File: config.mk
export PLATFORM = asap7
export DESIGN_NAME = bitcrusher_multimode
export DESIGN_NICKNAME = d
export VERILOG_FILES = /design/src/rtl/bitcrusher_multimode.sv
export SDC_FILE = /design/constraint.sdc
export NUM_CORES = 1
export LEC_CHECK = 0
export BUFFER_PORTS_ARGS = -buffer_cell BUFx2_ASAP7_75t_R
export CORE_MARGIN = 1
export CORE_UTILIZATION = 39
export CORNER = TC
export DETAILED_ROUTE_END_ITERATION = 7
export GPL_TIMING_DRIVEN = 1
export MAX_ROUTING_LAYER = M5
export PLACE_DENSITY = 0.7
export SLEW_MARGIN = 10
export SYNTH_ARGS = -nofsm -noshare
export SYNTH_HDL_FRONTEND = slang
export SYNTH_SLANG_ARGS = --single-unit
File: constraint.sdc
# times in ps, capacitances in fF
create_clock -name clock -period 500 [get_ports clock]
set_input_delay 25 -clock clock [delete_from_list [all_inputs] [get_ports clock]]
set_output_delay 25 -clock clock [all_outputs]
set_load 3 [all_outputs]
File: src/rtl/bitcrusher_multimode.sv
// Bit-depth and sample-rate reducer: keeps the top K bits of each sample and can
// hold the output for F samples. BITCRUSH_DITHER_EN adds LFSR dither before truncation.
module bitcrusher_multimode #(
  parameter int SAMPLE_WIDTH = 12,
  parameter int KB_WIDTH     = 4,
  parameter int DS_WIDTH     = 4
) (
  input  logic                    clock,
  input  logic                    reset,
  input  logic                    start,
  input  logic [SAMPLE_WIDTH-1:0] incoming_sample,
  input  logic [KB_WIDTH-1:0]     keep_bits,
  input  logic [DS_WIDTH-1:0]     downsample_factor,
  output logic [SAMPLE_WIDTH-1:0] modified_sample,
  output logic                    done,
  output logic                    busy
);

  localparam logic [KB_WIDTH-1:0] SW_KB = KB_WIDTH'(SAMPLE_WIDTH);

  typedef enum logic [1:0] {IDLE, CRUSH, DONE} state_t;
  state_t state, state_next;

  logic [SAMPLE_WIDTH-1:0] sample_q, held, result, quant, pre_trunc, keep_mask;
  logic [KB_WIDTH-1:0]     kb_q, k_eff, drop;
  logic [DS_WIDTH-1:0]     factor_q, f_eff, cnt, cnt_inc;
  logic                    accept;

  assign accept = (state == IDLE) && start;
  assign busy   = (state != IDLE);

  always_ff @(posedge clock or posedge reset) begin
    if (reset) state <= IDLE;
    else       state <= state_next;
  end

  always_comb begin
    state_next = state;
    case (state)
      IDLE:    if (start) state_next = CRUSH;
      CRUSH:   state_next = DONE;
      DONE:    state_next = IDLE;
      default: state_next = IDLE;
    endcase
  end

  always_comb begin
    k_eff = kb_q;
    if (kb_q == '0)        k_eff = KB_WIDTH'(1);
    else if (kb_q > SW_KB) k_eff = SW_KB;
    drop      = SW_KB - k_eff;
    keep_mask = {SAMPLE_WIDTH{1'b1}} << drop;
    f_eff     = (factor_q == '0) ? DS_WIDTH'(1) : factor_q;
    cnt_inc   = cnt + DS_WIDTH'(1);
  end

`ifdef BITCRUSH_DITHER_EN
  logic [15:0]             lfsr;
  logic [SAMPLE_WIDTH-1:0] dither;
  logic [SAMPLE_WIDTH:0]   dither_sum;

  // Galois form of x^16+x^14+x^13+x^11+1, stepped once per accepted start
  always_ff @(posedge clock or posedge reset) begin
    if (reset)       lfsr <= 16'hACE1;
    else if (accept) lfsr <= {1'b0, lfsr[15:1]} ^ (lfsr[0] ? 16'hB400 : 16'h0000);
  end

  always_comb begin
    dither     = SAMPLE_WIDTH'(lfsr) & ~keep_mask;
    dither_sum = {1'b0, sample_q} + {1'b0, dither};
    pre_trunc  = dither_sum[SAMPLE_WIDTH] ? '1 : dither_sum[SAMPLE_WIDTH-1:0];
  end
`else
  assign pre_trunc = sample_q;
`endif

  assign quant = pre_trunc & keep_mask;

  always_ff @(posedge clock or posedge reset) begin
    if (reset) begin
      sample_q        <= '0;
      kb_q            <= '0;
      factor_q        <= '0;
      held            <= '0;
      result          <= '0;
      cnt             <= '0;
      modified_sample <= '0;
      done            <= 1'b0;
    end else begin
      if (accept) begin
        sample_q <= incoming_sample;
        kb_q     <= keep_bits;
        factor_q <= downsample_factor;
      end
      if (state == CRUSH) begin
        // counter >= F (factor shrank) is treated like a fresh hold period
        if (cnt == '0 || cnt >= f_eff) begin
          held   <= quant;
          result <= quant;
          cnt    <= (f_eff == DS_WIDTH'(1)) ? '0 : DS_WIDTH'(1);
        end else begin
          result <= held;
          cnt    <= (cnt_inc >= f_eff) ? '0 : cnt_inc;
        end
      end
      done <= (state == DONE);
      if (state == DONE) modified_sample <= result;
    end
  end

endmodule

After elaboration in Yosys (flattened, before gate mapping) --
Cells that the tools add are included.
Word-level totals: register bits after elaboration 51, word-level logic and storage cells 36, output and inout port bits 14, bits of input ports 23
Operators by class: magnitude comparators 3, eq/ne operators 4, muxes and demuxes 9, reduce and logical (&&, ||, !) cells 8, add/subtract/negate cells 2, bitwise logic cells 1, shift-type cells 1
Operator list (number):
- 2-to-1 mux 4 bit | 5
- AND 12 bit | 1
- logical NOT 4 bit | 3
- 2-to-1 mux 12 bit | 1
- << shifter 12 x 4 -> 12 bit, first input constant | 1
- greater-or-equal comparator 4 bit | 2
- adder 4 x 1 -> 4 bit, second input constant | 1
- == test 4 x 1 -> 1 bit, second input constant | 1
- greater-than comparator 4 bit, second input constant | 1
- one-hot mux 2 bit (2 select lines) | 1
- subtractor 4 bit, first input constant | 1
- == test 2 x 1 -> 1 bit, second input constant | 1
- == test 2 bit, second input constant | 1
- logical NOT 2 bit | 1
- 2-to-1 mux 2 bit | 1
- != test 2 bit, second input constant | 1
- AND reduction 2 bit | 1
- nonzero test 2 bit | 1
- logical AND 1 bit | 1
- logical OR 1 bit | 1
- 2-to-1 mux 1 bit | 1

Depth between registers and ports, before layout --
Gate-level depths: netlist of run 1.
depth after elaboration 7, gate-level depth with buffers 8, gate-level depth less buffers 6

Worst setup path before layout of run 1 --
OpenSTA, ideal clock, no wires.
kind register to register, from register cnt[2], to register result[1], clock period less this slack 292.0 ps, data arrival time 264.5 ps, slack 208.0 ps, required time 472.5 ps, path buffers 1, setup time 27.5 ps, cell stages (with the launch flop) 8, path through DFFASRHQNx1 -> XNOR2x1 -> OA211x2 -> AO221x2 -> NAND2x2 -> BUFx6f -> OR4x1 -> OAI21x1
Between the ends: cells in the longest elaborated chain, start to end 3, elaborated cells on any way between the ends 4, those cells by class order compare (1); reduce/logical (3)
Ends and longest elaborated chain:
- from (decl) | RTL line 26 | logic [DS_WIDTH-1:0] factor_q, f_eff, cnt, cnt_inc;
- from (signal assigned) | RTL line 100 | cnt <= (f_eff == DS_WIDTH'(1)) ? '0 : DS_WIDTH'(1);
- from (signal assigned) | RTL line 103 | cnt <= (cnt_inc >= f_eff) ? '0 : cnt_inc;
- greater-or-equal comparator 4 bit or logical NOT 4 bit (tied branches) | RTL line 97 | if (cnt == '0 || cnt >= f_eff) begin
- logical OR 1 bit * | RTL line 97
- AND reduction 2 bit (no source line) *
- to (signal assigned) | RTL line 99 | result <= quant;
- to (signal assigned) | RTL line 102 | result <= held;
- to (decl) | RTL line 24 | logic [SAMPLE_WIDTH-1:0] sample_q, held, result, quant, pre_trunc, keep_mask;
Mark *: on every way between the ends. The rest lies on a longest branch, timed or not. A chain may end at the register's enable or synchronous reset.

Worst setup path in the final report of run 1 --
from register factor_q[3], to register result[2]
Between the ends: cells in the longest elaborated chain, start to end 5
Ends and longest elaborated chain:
- from (decl) | RTL line 26
- from (signal assigned) | RTL line 93 | factor_q <= downsample_factor;
- logical NOT 4 bit | RTL line 53 | f_eff = (factor_q == '0) ? DS_WIDTH'(1) : factor_q;
- 2-to-1 mux 4 bit * | RTL line 53
- greater-or-equal comparator 4 bit * | RTL line 97
- logical OR 1 bit * | RTL line 97
- AND reduction 2 bit (no source line) *
Marked as above.

==> flow_summary.json, run 1 <==
{
  "cts_buffers": 5,
  "num_rows": 35,
  "vias": 2440,
  "yosys.area.top_type": "DFFASRHQNx1",
  "hold_viol": 0,
  "leakage_uw": 0.0291,
  "grt_usage": 0.0739,
  "cts_sinks": 51,
  "setup_tns_ps": 0,
  "clkLatencyLatePin_ps": 58,
  "post-place-cells": 382,
  "gp_congestion": 0.524,
  "via_per_inst": 5.74,
  "rrSetupSlack_ps": 176,
  "synth_comb_area_leader": "compound AO/OA/AOI/OAI gates",
  "grt_pass1_vias": 2295,
  "worstHoldPathType": "in2async",
  "cts_root_buf": "BUFx2",
  "switching_share": 0.374,
  "cts_tree": "done",
  "synth_top_cell_area_share": 0.521,
  "finalMaxSlewViolations": 0,
  "synth_cells": 240,
  "dieHeight_um": 11.8,
  "synth.distinct_cells": 32,
  "synth_most_common_cell": "DFFASRHQNx1",
  "n_antenna_cell": 0,
  "grt_setup_unrepaired": "no",
  "synthAdderAreaFrac": 0,
  "ys_warn_count": 1,
  "tightest_slew_ps": 213,
  "p_switching_uw": 182,
  "ys_ff_latch": 51,
  "ir_drop_mv": 2.37,
  "overflow": 0,
  "nets": 378,
  "wl_per_cell_um": 1.41,
  "final_cells": 425,
  "fmax_ghz": 3.09,
  "grt_max_degree": 52,
  "reg2regPathDepth": 6,
  "p_clk_frac": 0.116,
  "r2r-end": "result[2]$_DFFE_PP0P_",
  "relSlewSlack": 0.334,
  "htree_levels": 2,
  "dieArea_um2": 138,
  "required_ps": 538,
  "n_fill_cell": 473,
  "powerDensity_nw_per_um2": 10600,
  "maxCapViolations": 0,
  "numPortBuffers": 36,
  "seqPwrFrac": 0.458,
  "yosys.area_share.simple": 0.172,
  "whs_ps": 12.2,
  "period_needed_ps": 324,
  "fin_crit_sh": 0.647,
  "fin_skew_ps": 6.18,
  "cp_data_arrival_time_ps": 361,
  "drt-pass1-iter-count": 3,
  "drtAntennaViolNets": 0,
  "area_delta_synth_final_pct": 23.6,
  "synthArstFlopShare": 1.00,
  "crit_type": "reg2reg",
  "die_x_um": 11.8,
  "avgSynthCellArea_um2": 0.155,
  "timing.rr.start": "factor_q[3]$_DFFE_PP0P_",
  "grt_pass1_wl_um": 1030,
  "endpoint_kind": "flop",
  "drc_errors": 0,
  "start_kind": "flop",
  "yosys-top-cells-count": "51 x DFFASRHQNx1, 45 x OA21x2, 31 x NAND2x1",
  "wl_um": 601,
  "drive_gt1_frac": 0.400,
  "drt_iter0_drc": 98,
  "post-route-util": 0.499,
  "design_area_um2": 45.9,
  "cts.clk_slew.worst_paths_ps": 45,
  "cts_setup_buffers": 0,
  "synthXorXnorAreaFrac": 0.0181,
  "ys_seq_area_frac": 0.521,
  "power_frac_comb": 0.426,
  "start_util": 0.404,
  "io_pins": 37,
  "synth.area.top_cells": "DFFASRHQNx1 52%, OA21x2 12%, NAND2x1 7.3%, INVx1 2.9%, OAI21x1 2.8%",
  "status": "complete, no violations",
  "post-dp-hpwl_um": 437,
  "synth_area_um2": 37.1,
  "clockBufferDepth": 2,
  "synth_top_flop_cell": "DFFASRHQNx1",
  "finalSetupViolCount": 0,
  "crit_fanout": 12,
  "p_int_uw": 306,
  "synth_compound_area_frac": 0.219,
  "placed_area_um2": 42.6,
  "core_um2": 91.9
}
worst max-delay path: stages (launching register included):
cell and delay, ps:
DFFASRHQNx1 95, NAND3x1 37, AO221x1 36, AO221x2 46, NAND2x2 28, OR4x1 50, OAI21x1 11
cell type report:
cell class              instances  area (µm²)  area share
repair buffers                 72        5.25       0.114
clock inverters                 1       0.102     0.00223
multi-input cells             148        15.2       0.331
inverters                      26        1.17      0.0254
flip-flops and latches         51        19.3       0.422
tie cells                      51        2.23      0.0486
clock buffers                   6       0.569      0.0124
well taps                      70        2.04      0.0445
registers in the layout (all words and copies together), names as in the netlist:
| signal | count |
|---|---|
| cnt | 4 |
| done | 1 |
| factor_q | 4 |
| kb_q | 4 |
| modified_sample | 12 |
| pre_trunc | 12 |
| result | 12 |
| state | 2 |
worst max-delay path by stage:
stage	startpoint	endpoint	cells after the start
after floorplan	cnt[2]$_DFFE_PP0P_	result[1]$_DFFE_PP0P_	7
final	factor_q[3]$_DFFE_PP0P_	result[2]$_DFFE_PP0P_	6
after global placement	factor_q[3]$_DFFE_PP0P_	result[1]$_DFFE_PP0P_	6
after CTS	factor_q[3]$_DFFE_PP0P_	result[2]$_DFFE_PP0P_	6
after global routing	factor_q[3]$_DFFE_PP0P_	result[2]$_DFFE_PP0P_	6
after detailed placement	factor_q[3]$_DFFE_PP0P_	result[2]$_DFFE_PP0P_	6
power by group through the flow:
stage	Sequential (µW)	Clock, µW	Combinational, µW
finish	224	56.6	208
global route	227	61.1	219
CTS	224	58.1	209
detailed placement	228	0	204
global placement	228	0	201
floorplan	213	0	194
routing by layer:
| layer | wire, µm | GRT usage |
|---|---|---|
| M2 | 254 | 0.132 |
| M4 | 40 | 0.0170 |
| M3 | 283 | 0.107 |
| M5 | 24 | 0.0230 |
| M7 | 0 | - |
| M6 | 0 | - |
cell families after synthesis:
logic type | count (synthesis)
other | 1
flip-flops | 51
AO/OA/AOI/OAI | 75
AND/OR/NAND/NOR | 69
buffers and inverters | 40
XOR/XNOR | 4
placed cells by master (no fill, tap or decap), types with 5 or more instances in the layout:
| cell | netlist | routed |
|---|---|---|
| DFFASRHQNx1 | 51 | 51 |
| AO21x1 | 9 | 9 |
| BUFx2 | 8 | 77 |
| OR3x1 | 12 | 12 |
| AND2x2 | 5 | 5 |
| NAND2x1 | 31 | 31 |
| INVx1 | 25 | 24 |
| OA21x2 | 45 | 45 |
| AOI21x1 | 5 | 5 |
| OAI21x1 | 9 | 9 |
| OR4x1 | 5 | 5 |
| TIEHIx1 | 1 | 51 |
per-stage QoR:
stage | worst slack [ps] | total power [µW]
final | 176 | 488
after global routing | 169 | 508
after CTS | 179 | 491
after detailed placement | 182 | 432
after global placement | 191 | 429
after floorplan | 208 | 407
repair_timing:
item / in CTS / in global routing
endpoints found under the hold margin: 20 / 0
resized for setup: 0 / 0
hold buffers: 36 / 0
Power figures use the tool's default switching activity.
==> inputs of run 2 (changes only) <==
--- a/config.mk
+++ b/config.mk
@@ -12,7 +12,7 @@
 export DETAILED_ROUTE_END_ITERATION = 7
 export GPL_TIMING_DRIVEN = 1
 export MAX_ROUTING_LAYER = M5
-export PLACE_DENSITY = 0.7
+export PLACE_DENSITY = 0.72
 export SLEW_MARGIN = 10
 export SYNTH_ARGS = -nofsm -noshare
 export SYNTH_HDL_FRONTEND = slang
==> constraint.sdc (replaced) <==
# times in ps, capacitances in fF
create_clock -name clock -period 281 [get_ports clock]
set_input_delay 14.05 -clock clock [delete_from_list [all_inputs] [get_ports clock]]
set_output_delay 14.05 -clock clock [all_outputs]
set_load 3 [all_outputs]
==> run 2 against run 1 <==
The flow now finishes with violations (negative hold slack, negative setup slack). Combinational power up 120%. Die area unchanged. Critical endpoint is now cnt[0]$_DFFE_PP0P_. Power up 94%. Clock skew up 1.3 ps. Largest power group is now combinational cells. Hold slack worse by 15 ps. Sequential power increased by 72%. First-iteration DRC count shrank 27%. Via count increased by 9.4%. Non-clock buffer count rose by 46. Clock power rose by 76%. Critical path depth up 1.
==> flow_summary.json, run 2 (synthesized netlist as in run 1, its figures left out) <==
{
  "drt_iter0_drc": 72,
  "htree_levels": 2,
  "core_um2": 91.9,
  "dieHeight_um": 11.8,
  "finalPower_uw": 948,
  "tightest_slew_ps": 228,
  "grt_setup_unrepaired": "yes",
  "vias": 2670,
  "clockBufferDepth": 2,
  "num_rows": 35,
  "slowest_stage": "DFFASRHQNx1",
  "period_needed_ps": 288,
  "cts.clk_slew.worst_paths_ps": 48,
  "crit_path_cell_trace": "BUFx3 > NOR2x1 > XNOR2x2 > AO32x1 > OA21x2 > AND5x1 > OR4x1",
  "m3_usage": 0.127,
  "grt_usage": 0.0816,
  "use_m4": 0.0172,
  "io_pins": 37,
  "gp_congestion": 0.556,
  "fin_crit_sh": 1.03,
  "grt_pass1_vias": 2553,
  "n_fill_cell": 434,
  "cts_buffers": 5,
  "cts_tree": "done",
  "reg2regPathDepth": 7,
  "cts_root_buf": "BUFx2",
  "placed_area_um2": 44.3,
  "status": "finished, violations left",
  "powerDensity_nw_per_um2": 19000,
  "drive_gt1_frac": 0.471,
  "finalSetupViolCount": 10,
  "clkLatencyLatePin_ps": 62,
  "drt-pass1-iter-count": 4,
  "start_util": 0.404,
  "die_x_um": 11.8,
  "drtAntennaViolNets": 0,
  "whs_ps": -2.51,
  "max_stage_delay_ps": 76,
  "fmax_ghz": 3.47,
  "via_per_inst": 5.64,
  "grt_max_degree": 52,
  "post-dp-hpwl_um": 468,
  "final_common_cell": "BUFx2",
  "numPortBuffers": 36,
  "fin_ws_ps": -7.48,
  "maxCapViolations": 0,
  "most-common-layout-cells": "98 x BUFx2, 51 x DFFASRHQNx1, 51 x TIEHIx1",
  "violations": "negative hold slack, negative setup slack",
  "endpoint_kind": "flop",
  "crit_type": "reg2reg",
  "nets": 425,
  "cp_data_arrival_time_ps": 333,
  "gr-max-usage-layer": "M2",
  "area_delta_synth_final_pct": 34.7,
  "start_kind": "flop",
  "grt_pass1_wl_um": 1140,
  "overflow": 0,
  "design_area_um2": 50.0,
  "required_ps": 325,
  "leakage_uw": 0.0350,
  "drc_errors": 0,
  "finalMaxSlewViolations": 0,
  "use_m2": 0.142,
  "wl_per_cell_um": 1.41,
  "worstHoldPathType": "in2async",
  "cts_sinks": 51,
  "dieArea_um2": 138,
  "ir_drop_mv": 4.48,
  "fin_skew_ps": 7.49,
  "wl_um": 669,
  "hold_viol": 11,
  "crit_fanout": 5,
  "relSlewSlack": 0.286,
  "n_antenna_cell": 0
}
[run 2: metal layers]
metal,share of wire,routed length [µm]
M2,0.40,268
M3,0.49,330
M4,0.075,50
M5,0.030,20
M6,0,0
M7,0,0
[run 2: worst paths after layout]
path                                        from  slack [ps]                              to
setup reg to reg              cnt[1]$_DFFE_PP0P_          -7              cnt[0]$_DFFE_PP0P_
hold / removal                             reset          -3  modified_sample[9]$_DFFE_PP0P_
setup / recovery              cnt[1]$_DFFE_PP0P_          -7              cnt[0]$_DFFE_PP0P_
hold reg to reg            result[6]$_DFFE_PP0P_          56           result[6]$_DFFE_PP0P_
min in group clock           incoming_sample[10]          15       pre_trunc[10]$_DFFE_PP0P_
max in group asynchronous                  reset         234        pre_trunc[1]$_DFFE_PP0P_
[run 2: power breakdown]
part	total [µW]	switching (µW)	leakage, µW	internal (µW)
clock network	99.7	74.8	0.000699	25.0
registers	385	66.2	0.00926	319
logic	463	214	0.0250	250
[run 2: timing repair]
action	in CTS	in global routing
hold endpoints to repair	20	3
setup buffers	6	1
gates resized for setup	0	3
gates cloned	1	0
hold buffers	53	4
setup endpoints to repair	10	15
pin swaps	5	4
[run 2: area by class of cell]
cell class | instances | area (µm²) | area share
clock inverters | 3 | 0.292 | 0.00584
multi-input cells | 149 | 15.3 | 0.305
inverters | 26 | 1.18 | 0.0236
tie cells | 51 | 2.23 | 0.0447
clock buffers | 5 | 0.365 | 0.00730
flip-flops and latches | 51 | 19.3 | 0.387
well taps | 70 | 2.04 | 0.0409
repair buffers | 118 | 9.26 | 0.185
[run 2: worst max-delay path: cells and delay by family, from the launching register on]
family	cells	cell delay, ps
flip-flops	1	76
AO/OA/AOI/OAI	2	55
XOR/XNOR	1	36
buffers and inverters	1	27
AND/OR/NAND/NOR	3	78
[run 2: per-stage QoR]
stage	std cells	util	TNS (ps)	setup WS, ps
after detailed placement	400	0.482	-20.7	-7.44
after floorplan	290	-	-7.92	-7.92
after global placement	400	0.482	0	0.225
after global routing	473	0.544	-95.9	-11.7
after CTS	468	0.539	-23.1	-3.52
final	473	0.544	-44.2	-7.48
